File: config.mk
export PLATFORM = asap7
export DESIGN_NAME = hs32_memarb_flat
export DESIGN_NICKNAME = d
export VERILOG_FILES = /design/src/rtl/hs32_memarb_pkg.sv /design/src/rtl/hs32_memarb_if.sv /design/src/rtl/hs32_memarb_rr_pick.sv /design/src/rtl/hs32_memarb.sv /design/src/flat_wrapper.sv
export SDC_FILE = /design/constraint.sdc
export NUM_CORES = 1
export LEC_CHECK = 0
export ABC_CLOCK_PERIOD_IN_PS = 310
export BUFFER_PORTS_ARGS = -buffer_cell BUFx4_ASAP7_75t_R
export CAP_MARGIN = 20
export CORE_AREA = 1.2 1.2 15.7 19.5
export CORNER = TC
export CTS_BUF_LIST = BUFx4_ASAP7_75t_R BUFx8_ASAP7_75t_R
export CTS_CLUSTER_SIZE = 8
export DETAILED_ROUTE_END_ITERATION = 8
export DIE_AREA = 0 0 16.9 20.7
export PLACE_DENSITY = 0.74
export SLEW_MARGIN = 25
export SYNTH_ARGS = -nofsm -noshare
export SYNTH_HDL_FRONTEND = slang
export SYNTH_SLANG_ARGS = --single-unit
File: constraint.sdc
# times in ps, capacitances in fF
create_clock -name clk -period 310 [get_ports clk]
set_input_delay 62 -clock clk [delete_from_list [all_inputs] [get_ports clk]]
set_output_delay 62 -clock clk [all_outputs]
set_load 10 [all_outputs]
File: src/rtl/hs32_memarb_pkg.sv
`default_nettype none
// ============================================================================
//  Module   : hs32_mem_pkg
//  Purpose  : Shared types for the HS32 two-channel memory arbiter:
//             FSM state encoding and timeout counter width.
//  Revision : 1.0 - initial release
// ============================================================================
package hs32_mem_pkg;

  // Width of the BUSY-phase wait counter
  localparam int c_TO_CNT_W = 8;

  typedef logic [c_TO_CNT_W-1:0] to_cnt_t;

  // Arbiter transaction phases
  typedef enum logic [1:0] {
    IDLE = 2'd0,
    BUSY = 2'd1,
    RESP = 2'd2
  } state_t;

endpackage : hs32_mem_pkg
`default_nettype wire

File: src/rtl/hs32_memarb_if.sv
`default_nettype none
// ============================================================================
//  Module   : hs32_memarb_if
//  Purpose  : Bundles the external memory bus and both requester channels
//             of the HS32 arbiter. The master modport is the arbiter view,
//             the slave modport is the memory/requester environment view.
//  Revision : 1.0 - initial release
// ============================================================================
interface hs32_memarb_if;

  // External memory bus
  logic [31:0] addr;
  logic        rw;
  logic [31:0] dout;
  logic [31:0] din;
  logic        valid;
  logic        ready;

  // Requester channel 0
  logic [31:0] addr0;
  logic        rw0;
  logic [31:0] dtw0;
  logic        req0;
  logic [31:0] dtr0;
  logic        rdy0;

  // Requester channel 1
  logic [31:0] addr1;
  logic        rw1;
  logic [31:0] dtw1;
  logic        req1;
  logic [31:0] dtr1;
  logic        rdy1;

  // Timed-out completion flag, qualifies rdy0/rdy1
  logic        err;

  modport master (
    output addr, rw, dout, valid,
    input  din, ready,
    input  addr0, rw0, dtw0, req0,
    output dtr0, rdy0,
    input  addr1, rw1, dtw1, req1,
    output dtr1, rdy1,
    output err
  );

  modport slave (
    input  addr, rw, dout, valid,
    output din, ready,
    output addr0, rw0, dtw0, req0,
    input  dtr0, rdy0,
    output addr1, rw1, dtw1, req1,
    input  dtr1, rdy1,
    input  err
  );

endinterface : hs32_memarb_if
`default_nettype wire

File: src/rtl/hs32_memarb_rr_pick.sv
`default_nettype none
// ============================================================================
//  Module   : hs32_rr_pick
//  Purpose  : Combinational two-way tie-break. A lone request always wins;
//             on a tie the channel that was not served last is picked.
//  Revision : 1.0 - initial release
// ============================================================================
module hs32_rr_pick (
  input  wire req0,
  input  wire req1,
  input  wire lst,     // last served channel
  output wire gnt,     // some channel is granted
  output wire gnt_ch   // granted channel index
);

  assign gnt    = req0 | req1;
  assign gnt_ch = (req0 & req1) ? ~lst : req1;

endmodule : hs32_rr_pick
`default_nettype wire

File: src/rtl/hs32_memarb.sv
`default_nettype none
// ============================================================================
//  Module   : hs32_memarb
//  Purpose  : Two-channel memory arbiter. A granted request is latched,
//             issued on the external bus until ready (or timeout), then
//             completed with a one-cycle rdy pulse on the granted channel.
//             Every bus/channel output comes straight from a register.
//  Revision : 1.0 - initial release
// ============================================================================
module hs32_memarb
  import hs32_mem_pkg::*;
#(
  parameter int TIMEOUT = 255  // max BUSY cycles without ready; 0 = never
) (
  input  wire             clk,
  input  wire             reset,  // asynchronous, active low
  hs32_memarb_if.master   bus
);

  // Counter value at which a still-unanswered access is abandoned. TIMEOUT
  // is assumed to fit the counter (1..256).
  localparam to_cnt_t c_TO_LAST = to_cnt_t'(TIMEOUT - 1);
  localparam bit      c_TO_EN   = (TIMEOUT != 0);

  state_t      r_state, w_state_nxt;
  logic        r_ch,    w_ch_nxt;     // channel owning the current access
  logic        r_lst,   w_lst_nxt;    // last served channel
  to_cnt_t     r_cnt,   w_cnt_nxt;
  logic        r_valid, w_valid_nxt;
  logic        r_rw,    w_rw_nxt;
  logic [31:0] r_addr,  w_addr_nxt;
  logic [31:0] r_dout,  w_dout_nxt;
  logic [31:0] r_dtr0,  w_dtr0_nxt;
  logic [31:0] r_dtr1,  w_dtr1_nxt;
  logic        r_rdy0,  w_rdy0_nxt;
  logic        r_rdy1,  w_rdy1_nxt;
  logic        r_err,   w_err_nxt;

  logic        w_gnt;
  logic        w_gnt_ch;
  logic        w_timeout;
  logic [31:0] w_rdata;

  hs32_rr_pick u_pick (
    .req0   (bus.req0),
    .req1   (bus.req1),
    .lst    (r_lst),
    .gnt    (w_gnt),
    .gnt_ch (w_gnt_ch)
  );

  // Ready has priority over timeout; a timed-out access returns zero data.
  assign w_timeout = c_TO_EN && (r_cnt == c_TO_LAST);
  assign w_rdata   = bus.ready ? bus.din : 32'd0;

  // Next-state and next-output decode for the IDLE/BUSY/RESP sequence
  always_comb begin
    w_state_nxt = r_state;
    w_ch_nxt    = r_ch;
    w_lst_nxt   = r_lst;
    w_cnt_nxt   = r_cnt;
    w_valid_nxt = r_valid;
    w_rw_nxt    = r_rw;
    w_addr_nxt  = r_addr;
    w_dout_nxt  = r_dout;
    w_dtr0_nxt  = r_dtr0;
    w_dtr1_nxt  = r_dtr1;
    w_rdy0_nxt  = 1'b0;
    w_rdy1_nxt  = 1'b0;
    w_err_nxt   = 1'b0;

    case (r_state)
      IDLE: begin
        w_valid_nxt = 1'b0;
        if (w_gnt) begin
          w_state_nxt = BUSY;
          w_ch_nxt    = w_gnt_ch;
          w_lst_nxt   = w_gnt_ch;
          w_cnt_nxt   = '0;
          w_valid_nxt = 1'b1;
          w_addr_nxt  = w_gnt_ch ? bus.addr1 : bus.addr0;
          w_rw_nxt    = w_gnt_ch ? bus.rw1   : bus.rw0;
          w_dout_nxt  = w_gnt_ch ? bus.dtw1  : bus.dtw0;
        end
      end

      BUSY: begin
        if (bus.ready || w_timeout) begin
          w_state_nxt = RESP;
          w_valid_nxt = 1'b0;
          w_err_nxt   = ~bus.ready;
          if (r_ch) begin
            w_dtr1_nxt = w_rdata;
            w_rdy1_nxt = 1'b1;
          end else begin
            w_dtr0_nxt = w_rdata;
            w_rdy0_nxt = 1'b1;
          end
        end else begin
          w_cnt_nxt = r_cnt + 1'b1;
        end
      end

      RESP: begin
        // Return the bus lines to their idle values
        w_state_nxt = IDLE;
        w_rw_nxt    = 1'b0;
        w_addr_nxt  = 32'd0;
        w_dout_nxt  = 32'd0;
      end

      default: begin
        w_state_nxt = IDLE;
        w_valid_nxt = 1'b0;
      end
    endcase
  end

  // State and output registers, asynchronously cleared by reset
  always_ff @(posedge clk or negedge reset) begin
    if (!reset) begin
      r_state <= IDLE;
      r_ch    <= 1'b0;
      r_lst   <= 1'b1;
      r_cnt   <= '0;
      r_valid <= 1'b0;
      r_rw    <= 1'b0;
      r_addr  <= 32'd0;
      r_dout  <= 32'd0;
      r_dtr0  <= 32'd0;
      r_dtr1  <= 32'd0;
      r_rdy0  <= 1'b0;
      r_rdy1  <= 1'b0;
      r_err   <= 1'b0;
    end else begin
      r_state <= w_state_nxt;
      r_ch    <= w_ch_nxt;
      r_lst   <= w_lst_nxt;
      r_cnt   <= w_cnt_nxt;
      r_valid <= w_valid_nxt;
      r_rw    <= w_rw_nxt;
      r_addr  <= w_addr_nxt;
      r_dout  <= w_dout_nxt;
      r_dtr0  <= w_dtr0_nxt;
      r_dtr1  <= w_dtr1_nxt;
      r_rdy0  <= w_rdy0_nxt;
      r_rdy1  <= w_rdy1_nxt;
      r_err   <= w_err_nxt;
    end
  end

  assign bus.valid = r_valid;
  assign bus.rw    = r_rw;
  assign bus.addr  = r_addr;
  assign bus.dout  = r_dout;
  assign bus.dtr0  = r_dtr0;
  assign bus.dtr1  = r_dtr1;
  assign bus.rdy0  = r_rdy0;
  assign bus.rdy1  = r_rdy1;
  assign bus.err   = r_err;

endmodule : hs32_memarb
`default_nettype wire

File: src/flat_wrapper.sv
// flat-port wrapper written by rule: the top's interface ports become plain ports
module hs32_memarb_flat import hs32_mem_pkg::*;
#(
  parameter int TIMEOUT = 255                                             
)
  (clk, reset, bus_addr, bus_rw, bus_dout, bus_valid, bus_din, bus_ready, bus_addr0, bus_rw0, bus_dtw0, bus_req0, bus_dtr0, bus_rdy0, bus_addr1, bus_rw1, bus_dtw1, bus_req1, bus_dtr1, bus_rdy1, bus_err);
  hs32_memarb_if bus_i ();
  input  wire clk;
  input  wire reset;
  output wire logic [$bits(bus_i.addr)-1:0] bus_addr;
  output wire logic [$bits(bus_i.rw)-1:0] bus_rw;
  output wire logic [$bits(bus_i.dout)-1:0] bus_dout;
  output wire logic [$bits(bus_i.valid)-1:0] bus_valid;
  input wire logic [$bits(bus_i.din)-1:0] bus_din;
  input wire logic [$bits(bus_i.ready)-1:0] bus_ready;
  input wire logic [$bits(bus_i.addr0)-1:0] bus_addr0;
  input wire logic [$bits(bus_i.rw0)-1:0] bus_rw0;
  input wire logic [$bits(bus_i.dtw0)-1:0] bus_dtw0;
  input wire logic [$bits(bus_i.req0)-1:0] bus_req0;
  output wire logic [$bits(bus_i.dtr0)-1:0] bus_dtr0;
  output wire logic [$bits(bus_i.rdy0)-1:0] bus_rdy0;
  input wire logic [$bits(bus_i.addr1)-1:0] bus_addr1;
  input wire logic [$bits(bus_i.rw1)-1:0] bus_rw1;
  input wire logic [$bits(bus_i.dtw1)-1:0] bus_dtw1;
  input wire logic [$bits(bus_i.req1)-1:0] bus_req1;
  output wire logic [$bits(bus_i.dtr1)-1:0] bus_dtr1;
  output wire logic [$bits(bus_i.rdy1)-1:0] bus_rdy1;
  output wire logic [$bits(bus_i.err)-1:0] bus_err;
  assign bus_addr = bus_i.addr;
  assign bus_rw = bus_i.rw;
  assign bus_dout = bus_i.dout;
  assign bus_valid = bus_i.valid;
  assign bus_i.din = bus_din;
  assign bus_i.ready = bus_ready;
  assign bus_i.addr0 = bus_addr0;
  assign bus_i.rw0 = bus_rw0;
  assign bus_i.dtw0 = bus_dtw0;
  assign bus_i.req0 = bus_req0;
  assign bus_dtr0 = bus_i.dtr0;
  assign bus_rdy0 = bus_i.rdy0;
  assign bus_i.addr1 = bus_addr1;
  assign bus_i.rw1 = bus_rw1;
  assign bus_i.dtw1 = bus_dtw1;
  assign bus_i.req1 = bus_req1;
  assign bus_dtr1 = bus_i.dtr1;
  assign bus_rdy1 = bus_i.rdy1;
  assign bus_err = bus_i.err;
  hs32_memarb #(.TIMEOUT(TIMEOUT)) u_core (.clk(clk), .reset(reset), .bus(bus_i));
endmodule
* Word-level counts from Yosys, hierarchy flattened
Cells that the tools add are included.
** Word-level totals
- Bits in registers :: 145
** Operators by class
- Add/subtract/negate cells :: 1
- Equality and inequality tests :: 6
- Mux-type cells :: 28
- Bitwise logic cells :: 6
- Reductions and logical operators :: 11
** Operator list (number)
- 32-bit two-way mux :: 5
- 32-bit case mux with 2 select lines :: 2
- 8-bit two-way mux :: 2
- 8-bit case mux with 2 select lines :: 1
- 1-bit two-way mux :: 13
- 3-bit AND reduction :: 3
- 8-bit by 1-bit adder with 8-bit output, second input constant :: 1
- 8-bit == test, second input constant :: 1
- 2-bit AND reduction :: 4
- 2-bit two-way mux :: 2
- 2-bit inequality test, second input constant :: 2
- 1-bit NOT :: 4
- 2-bit case mux with 2 select lines :: 1
- 2-bit nonzero test :: 2
- 1-bit case mux with 3 select lines :: 1
- 2-bit by 1-bit == test with 1-bit output, second input constant :: 1
- 2-bit == test, second input constant :: 1
- 2-bit zero test :: 1
- 2-bit by 1-bit inequality test with 1-bit output, second input constant :: 1
- 1-bit case mux with 2 select lines :: 1
- 1-bit bitwise AND :: 1
- 1-bit logical OR :: 1
- 1-bit bitwise OR :: 1

* Longest topological paths before layout
Gate-level depths: netlist of run 1.
- Depth in word-level cells :: 5
- Depth in mapped cells :: 6
- Mapped depth without buffers :: 4

* Hierarchy
A second synthesis of run 1 with hierarchy kept.
** Unflattened totals
- Cell total of the unflattened synthesis :: 719
- Area, all modules :: 104.597 um^2
** By module, submodules not included
- hs32_memarb :: times used 1, cells an instance 716, area an instance 104.334 um^2, sequential area each 54.967 um^2
- hs32_rr_pick :: times used 1, cells an instance 3, area an instance 0.262 um^2, sequential area each 0.000 um^2

* Worst setup path before layout of run 1
No wires, ideal clock.
- Path type :: reg-to-reg
- From :: reg u_core.r_cnt[4]
- To :: reg u_core.r_cnt[1]
- Library setup time :: 20.8 ps
- Data arrival time :: 260.0 ps
- Required time :: 289.2 ps
- Setup slack :: 29.2 ps
- Cell stages (with the launch flop) :: 6
- Path buffers :: 1
- Period minus slack after synthesis :: 280.8 ps
- Cells stage by stage :: DFFASRHQNx1 > OR4x1 > OR5x1 > BUFx6f > AOI21x1 > AO221x2
** On the way
- Longest elaborated chain between the ends :: 4
** RTL lines
- start, declared :: line hs32_memarb.sv:28 : to_cnt_t r_cnt, w_cnt_nxt;
- start signal, assigned :: line hs32_memarb.sv:139 : r_cnt <= w_cnt_nxt;
- 8-bit == test :: line hs32_memarb.sv:53 : assign w_timeout = c_TO_EN && (r_cnt == c_TO_LAST);
- 1-bit logical OR :: line hs32_memarb.sv:88 : if (bus.ready || w_timeout) begin
- 2-bit inequality test (no line)
- 3-bit AND reduction (no line)
Every way passes these cells.
A chain may end at the register's enable or synchronous reset.

* Worst setup path in the final report of run 1
- From :: reg u_core.r_cnt[5]
- To :: reg u_core.r_dtr1[23], in the netlist u_core.bus.dtr1[23]
** On the way
- Longest elaborated chain between the ends :: 3
** RTL lines
- 8-bit == test :: line hs32_memarb.sv:53
- 1-bit logical OR :: line hs32_memarb.sv:88
- 3-bit AND reduction (no line)
- end signal, assigned :: line hs32_memarb.sv:145 : r_dtr1 <= w_dtr1_nxt;
- end, declared :: line hs32_memarb.sv:34 : logic [31:0] r_dtr1, w_dtr1_nxt;
Every way passes these cells.

==> results.yml, run 1 <==
outcome:
  outcome: "completed"
routing:
  drt_wl_total_mm: 2.78
  wl_m4_um: 469
  dr.pass1.iters: 4
  route.vias.total: 8390
  ant_nets: 0
  m3_length_mm: 1.21
  via_per_inst: 6.73
  wl_per_cell_um: 2.23
  drc: 0
  drt-initial-drc-count: 214
  wl_m2_um: 939
timing:
  holdWs_ps: 7.13
  timing.final.crit_share: 0.933
  finalSetupViolCount: 0
  hold_violations: 0
  tightest_slew_ps: 134
  fmax_mhz: 3460
  clock_skew_ps: 5.64
  worst_slack_ps: 20.8
  fin_crit_ps: 289
  rsz0062_at_grt: "false"
  slew_headroom: 0.580
  slew_violations: 0
  setup-tns-final_ps: 0
power:
  ir_drop_v: 0.00808
  power.density_nw_per_um2: 23300
  fin_total_pwr_mw: 3.44
  leakagePower_nw: 105
final_layout:
  post-route-util: 0.567
  nNetsFinal: 1266
  syn_to_final_growth_pct: 43.1
  ff_latch_area_um2: 55.0
  stdcell_count: 1246
  nFillCells: 1328
  multiInputGateArea_um2: 37.4
  layout-drive-gt1-share: 0.450
  num_antenna_cells: 0
  final_cell_area_um2: 148
clock_tree:
  cts_tree: "done"
  cts_buffers: 17
  htree_num_levels: 4
  cts_resized: 0
  clockRootBuffer: "BUFx4"
  clock-sinks: 145
  clock_latency_ps: 80
  clockBufferDepth: 2
  clk_pin_slew_worst_paths_ps: 19
placed_design:
  hpwl_mm: 2.13
  dp_cells: 1212
  place.gp.congestion: 0.567
  detailedPlace.worstSlack_ps: 25.5
  place_area_um2: 143
  port_buffers: 299
logic_synthesis:
  yosys_register_bits: 145
  yosys_warnings: 1
  synth_area_um2: 103
  yosysSeqAreaShare: 0.532
  netlist_instances: 666
  synth_cell_types: 29
  syn_area_per_cell_um2: 0.155
  async_flop_share: 1.00
  synth-main-ff-cell: "DFFASRHQNx1"
worst_hold_path:
  hp-class: "input port to flip-flop"
  worstHoldStart: "bus_din[28]"
setup_path:
  r2r-end: "u_core.bus.dtr1[23]$_DFFE_PN0P_"
  cp.arrival_ps: 361
  reg2reg_from: "u_core.r_cnt[5]$_DFFE_PN0P_"
  crit_start: "u_core.r_cnt[5]$_DFFE_PN0P_"
  cp-endpoint: "u_core.bus.dtr1[23]$_DFFE_PN0P_"
  r2r_cells: 5
  cp.required_ps: 382
  crit_path_start_kind: "flip-flop"
  rrSetupSlack_ps: 21
  setup.worst_path.class: "flip-flop to flip-flop"
  crit_path_end_kind: "flip-flop"
  crit_fanout: 17
global_route:
  grt_pass1_wl_mm: 4.30
  grt_max_degree: 69
  grt_overflow_total: 0
  first_global_vias: 7866
  grtUsageTotal: 0.0964
floorplanning:
  row_count: 67
  initial_core_util: 0.396
  chipHeight_um: 20.7
  ios: 300
  dieWidth_um: 16.9
  core_area_um2: 261
  dieArea_um2: 350
job:
  cap_violations: 0
-- placed cells by master (no fill, tap or decap) --
cell	n
NAND2x1	4
TIEHIx1	145
INVx1	147
AO22x2	58
INVx3	5
OR2x2	1
AO221x2	2
BUFx6f	10
INVx2	2
AND4x1	3
BUFx8	18
OR5x1	1
AO21x1	68
OA22x2	2
AO32x1	1
CKINVDCx5p33	1
INVx5	2
OAI22x1	2
AND2x2	3
NOR3x1	2
AOI21x1	2
OA21x2	1
DFFASRHQNx1	145
AND3x1	9
AO22x1	71
OAI21x1	2
OA211x2	68
BUFx2	2
INVx6	2
NOR2x1	5
OR4x1	2
OR3x1	2
AO211x2	4
BUFx3	17
BUFx4	300
NAND3x1	1
CKINVDCx6p67	2
-- synth_stat cells (all sizes together), types with 2 or more instances --
library cell | count | area [µm²]
INV | 148 | 6.47
DFFASRHQN | 145 | 55.0
AO22 | 129 | 17.8
AO21 | 68 | 5.95
OA211 | 68 | 7.93
BUF | 58 | 4.40
AND3 | 9 | 0.787
NOR2 | 5 | 0.437
AO211 | 4 | 0.933
NAND2 | 4 | 0.350
AND2 | 3 | 0.262
AND4 | 3 | 0.306
AO221 | 2 | 0.321
AOI21 | 2 | 0.233
NOR3 | 2 | 0.321
OA22 | 2 | 0.292
OAI21 | 2 | 0.233
OAI22 | 2 | 0.292
OR3 | 2 | 0.175
OR4 | 2 | 0.204
-- registers in the layout, indices dropped and copies added, names as in the netlist --
name              flops
u_core.bus.addr      32
u_core.bus.dout      32
u_core.bus.dtr0      32
u_core.bus.dtr1      32
u_core.bus.err        1
u_core.bus.rdy0       1
u_core.bus.rdy1       1
u_core.bus.rw         1
u_core.bus.valid      1
u_core.r_ch           1
u_core.r_cnt          8
u_core.r_lst          1
u_core.r_state        2
-- how the worst min path moves through the flow --
stage	depth (start not counted)	to	slack (ps)
after global placement	1	u_core.r_ch$_DFFE_PN0P_	69
after floorplan	0	u_core.r_lst$_DFFE_PN1P_	35
after detailed placement	1	u_core.r_ch$_DFFE_PN0P_	69
after global routing	2	u_core.bus.dtr0[28]$_DFFE_PN0P_	1
final	2	u_core.bus.dtr0[28]$_DFFE_PN0P_	7
after CTS	2	u_core.bus.err$_DFF_PN0_	0.3
-- worst max-delay path, stage by stage, from the launching register on --
cell         delay, ps
DFFASRHQNx1         66
OR4x1               41
OR5x1               68
AO211x2             43
BUFx6f              31
AO22x2              28
-- report_power, final --
part	internal (mW)	total, mW	switching, mW
combinational	0.729	2.07	1.34
sequential	0.840	0.915	0.0743
clock	0.224	0.457	0.232
total	1.79	3.44	1.65
-- cell type report --
type	instances	share of cell area
Timing Repair Buffer	328	0.227
Clock buffer	19	0.0220
Tie cell	145	0.0429
Tap cell	134	0.0264
Sequential cell	145	0.372
Multi-Input combinational cell	314	0.253
Clock inverter	13	0.0127
Inverter	148	0.0439
-- cell families (layout without fill, tap and decap cells) --
family	Yosys count	after routing	synth area share
AOI/OAI and AO/OA	281	281	0.331
buffers and inverters	206	508	0.105
DFF	145	145	0.532
other	1	145	0.000424
and+or+nand+nor	33	33	0.0311
-- metal layers --
metal	share of wire	vias to the layer above	global-route usage
M5	0.057	0	0.0377
M7	0	-	0
M3	0.44	683	0.171
M2	0.34	4532	0.205
M4	0.17	133	0.0663
M6	0	0	0
M1	-	3042	-
-- repair_timing --
item | in CTS | in global routing
endpoints found under the hold margin | 14 | 1
setup buffers | 0 | 0
hold buffers | 1 | 1
No activity file was read; power rests on OpenSTA's default activity.
==> run 2, diff against run 1 <==
- RECOVER_POWER: default -> 100
==> results.yml, run 2 (synthesized netlist as in run 1, its figures left out) <==
outcome:
  outcome: "completed"
routing:
  ant_nets: 0
  route.vias.total: 8425
  drt-initial-drc-count: 212
  drt_wl_total_mm: 2.79
  via_per_inst: 6.76
  wl_per_cell_um: 2.24
  dr.pass1.iters: 4
  m3_length_mm: 1.21
  wl_m2_um: 946
  wl_m4_um: 466
  drc: 0
clock_tree:
  clk_pin_slew_worst_paths_ps: 19
  clockBufferDepth: 2
  clock-sinks: 145
  htree_num_levels: 4
  cts_tree: "done"
  clockRootBuffer: "BUFx4"
  clock_latency_ps: 80
  cts_buffers: 17
timing:
  tightest_slew_ps: 208
  slew_violations: 0
  finalSetupViolCount: 0
  timing.final.crit_share: 0.939
  hold_violations: 0
  rsz0062_at_grt: "false"
  fmax_mhz: 3440
  fin_crit_ps: 291
  clock_skew_ps: 5.50
  setup-tns-final_ps: 0
  slew_headroom: 0.350
final_layout:
  nNetsFinal: 1266
  most-common-layout-cells: "166 x BUFx4, 147 x INVx1, 145 x BUFx2, 145 x DFFASRHQNx1, 145 x TIEHIx1"
  syn_to_final_growth_pct: 38.4
  post-route-util: 0.548
  num_antenna_cells: 0
  nFillCells: 1430
  final_common_cell: "BUFx4"
  layout-drive-gt1-share: 0.406
  final_cell_area_um2: 143
power:
  pwr-share-clk: 0.141
  leakagePower_nw: 94.4
  p_switching_mw: 1.63
  power_frac_comb: 0.578
  switching_share: 0.504
  p_int_mw: 1.61
  power.density_nw_per_um2: 22700
  ir_drop_v: 0.00732
  fin_total_pwr_mw: 3.25
  p_seq_frac: 0.282
setup_path:
  crit_start: "u_core.r_cnt[5]$_DFFE_PN0P_"
  cp-endpoint: "u_core.bus.dtr1[16]$_DFFE_PN0P_"
  r2r_cells: 5
  crit_fanout: 9
  crit_path_start_kind: "flip-flop"
  r2r-end: "u_core.bus.dtr1[16]$_DFFE_PN0P_"
  crit_path_end_kind: "flip-flop"
  cp.arrival_ps: 363
  reg2reg_from: "u_core.r_cnt[5]$_DFFE_PN0P_"
  setup.worst_path.class: "flip-flop to flip-flop"
  rrSetupSlack_ps: 19
  cp.required_ps: 382
floorplanning:
  initial_core_util: 0.396
  dieArea_um2: 350
  core_area_um2: 261
  dieWidth_um: 16.9
  ios: 300
  chipHeight_um: 20.7
  row_count: 67
worst_hold_path:
  hp-class: "input port to flip-flop"
global_route:
  grt_pass1_wl_mm: 4.30
  grtUsageTotal: 0.0964
  first_global_vias: 7866
  grt_overflow_total: 0
  grt_max_degree: 69
placed_design:
  place_area_um2: 143
  port_buffers: 299
  place.gp.congestion: 0.567
  hpwl_mm: 2.13
job:
  cap_violations: 0
## run 2: power groups by stage
stage | clock network, mW | logic [mW] | registers [mW]
4_1_cts | 0.461 | 2.08 | 0.916
5_1_grt | 0.477 | 1.94 | 0.925
2_1_floorplan | 0 | 1.50 | 0.926
3_3_place_gp | 0 | 2.06 | 0.925
6_report | 0.457 | 1.87 | 0.915
3_5_place_dp | 0 | 2.07 | 0.928
## run 2: through the flow
| stage | setup WS (ps) | hold WS, ps | instances |
|---|---|---|---|
| 5_1_grt | 11.2 | 1.96 | 1246 |
| 2_1_floorplan | 29.2 | 35.3 | 810 |
| 3_5_place_dp | 25.5 | 69.4 | 1212 |
| 4_1_cts | 22.2 | 0.313 | 1245 |
| 3_3_place_gp | 30.4 | 68.7 | 1212 |
| 6_report | 19.1 | 7.69 | 1246 |
## run 2: layout make-up
type                            count  area, µm²  share of cell area
Tap cell                          134       3.91              0.0273
Clock buffer                       19       3.25              0.0227
Multi-Input combinational cell    314       36.7               0.257
Sequential cell                   145       55.0               0.384
Clock inverter                     13       1.88              0.0132
Inverter                          148       6.49              0.0454
Tie cell                          145       6.34              0.0444
Timing Repair Buffer              328       29.5               0.206
## run 2: worst min path at each step
| stage | slack [ps] | end | cells past startpoint | startpoint |
|---|---|---|---|---|
| finish | 8 | u_core.bus.dtr1[28]$_DFFE_PN0P_ | 2 | bus_din[28] |
| CTS | 0.3 | u_core.bus.err$_DFF_PN0_ | 2 | bus_ready |
| global route | 2 | u_core.bus.dtr0[28]$_DFFE_PN0P_ | 2 | bus_din[28] |
| floorplan | 35 | u_core.r_lst$_DFFE_PN1P_ | 0 | reset |
| detailed placement | 69 | u_core.r_ch$_DFFE_PN0P_ | 1 | u_core.r_ch$_DFFE_PN0P_ |
| global placement | 69 | u_core.r_ch$_DFFE_PN0P_ | 1 | u_core.r_ch$_DFFE_PN0P_ |
## run 2: routing by layer
metal | share of wire | GRT usage
M2 | 0.34 | 0.205
M3 | 0.44 | 0.171
M4 | 0.17 | 0.0663
M5 | 0.058 | 0.0377
M6 | 0 | 0
M7 | 0 | 0
## run 2: what timing repair did
action | CTS | global route
setup buffers | 0 | 0
hold endpoints to repair | 14 | 1
resized for setup | 0 | 0
hold buffers | 1 | 1
## run 2: worst max-delay path: stages, from the launching register on
cell         delay (ps)
DFFASRHQNx1          66
OR4x1                41
OR5x1                67
AO211x2              43
BUFx2                35
AO22x1               30
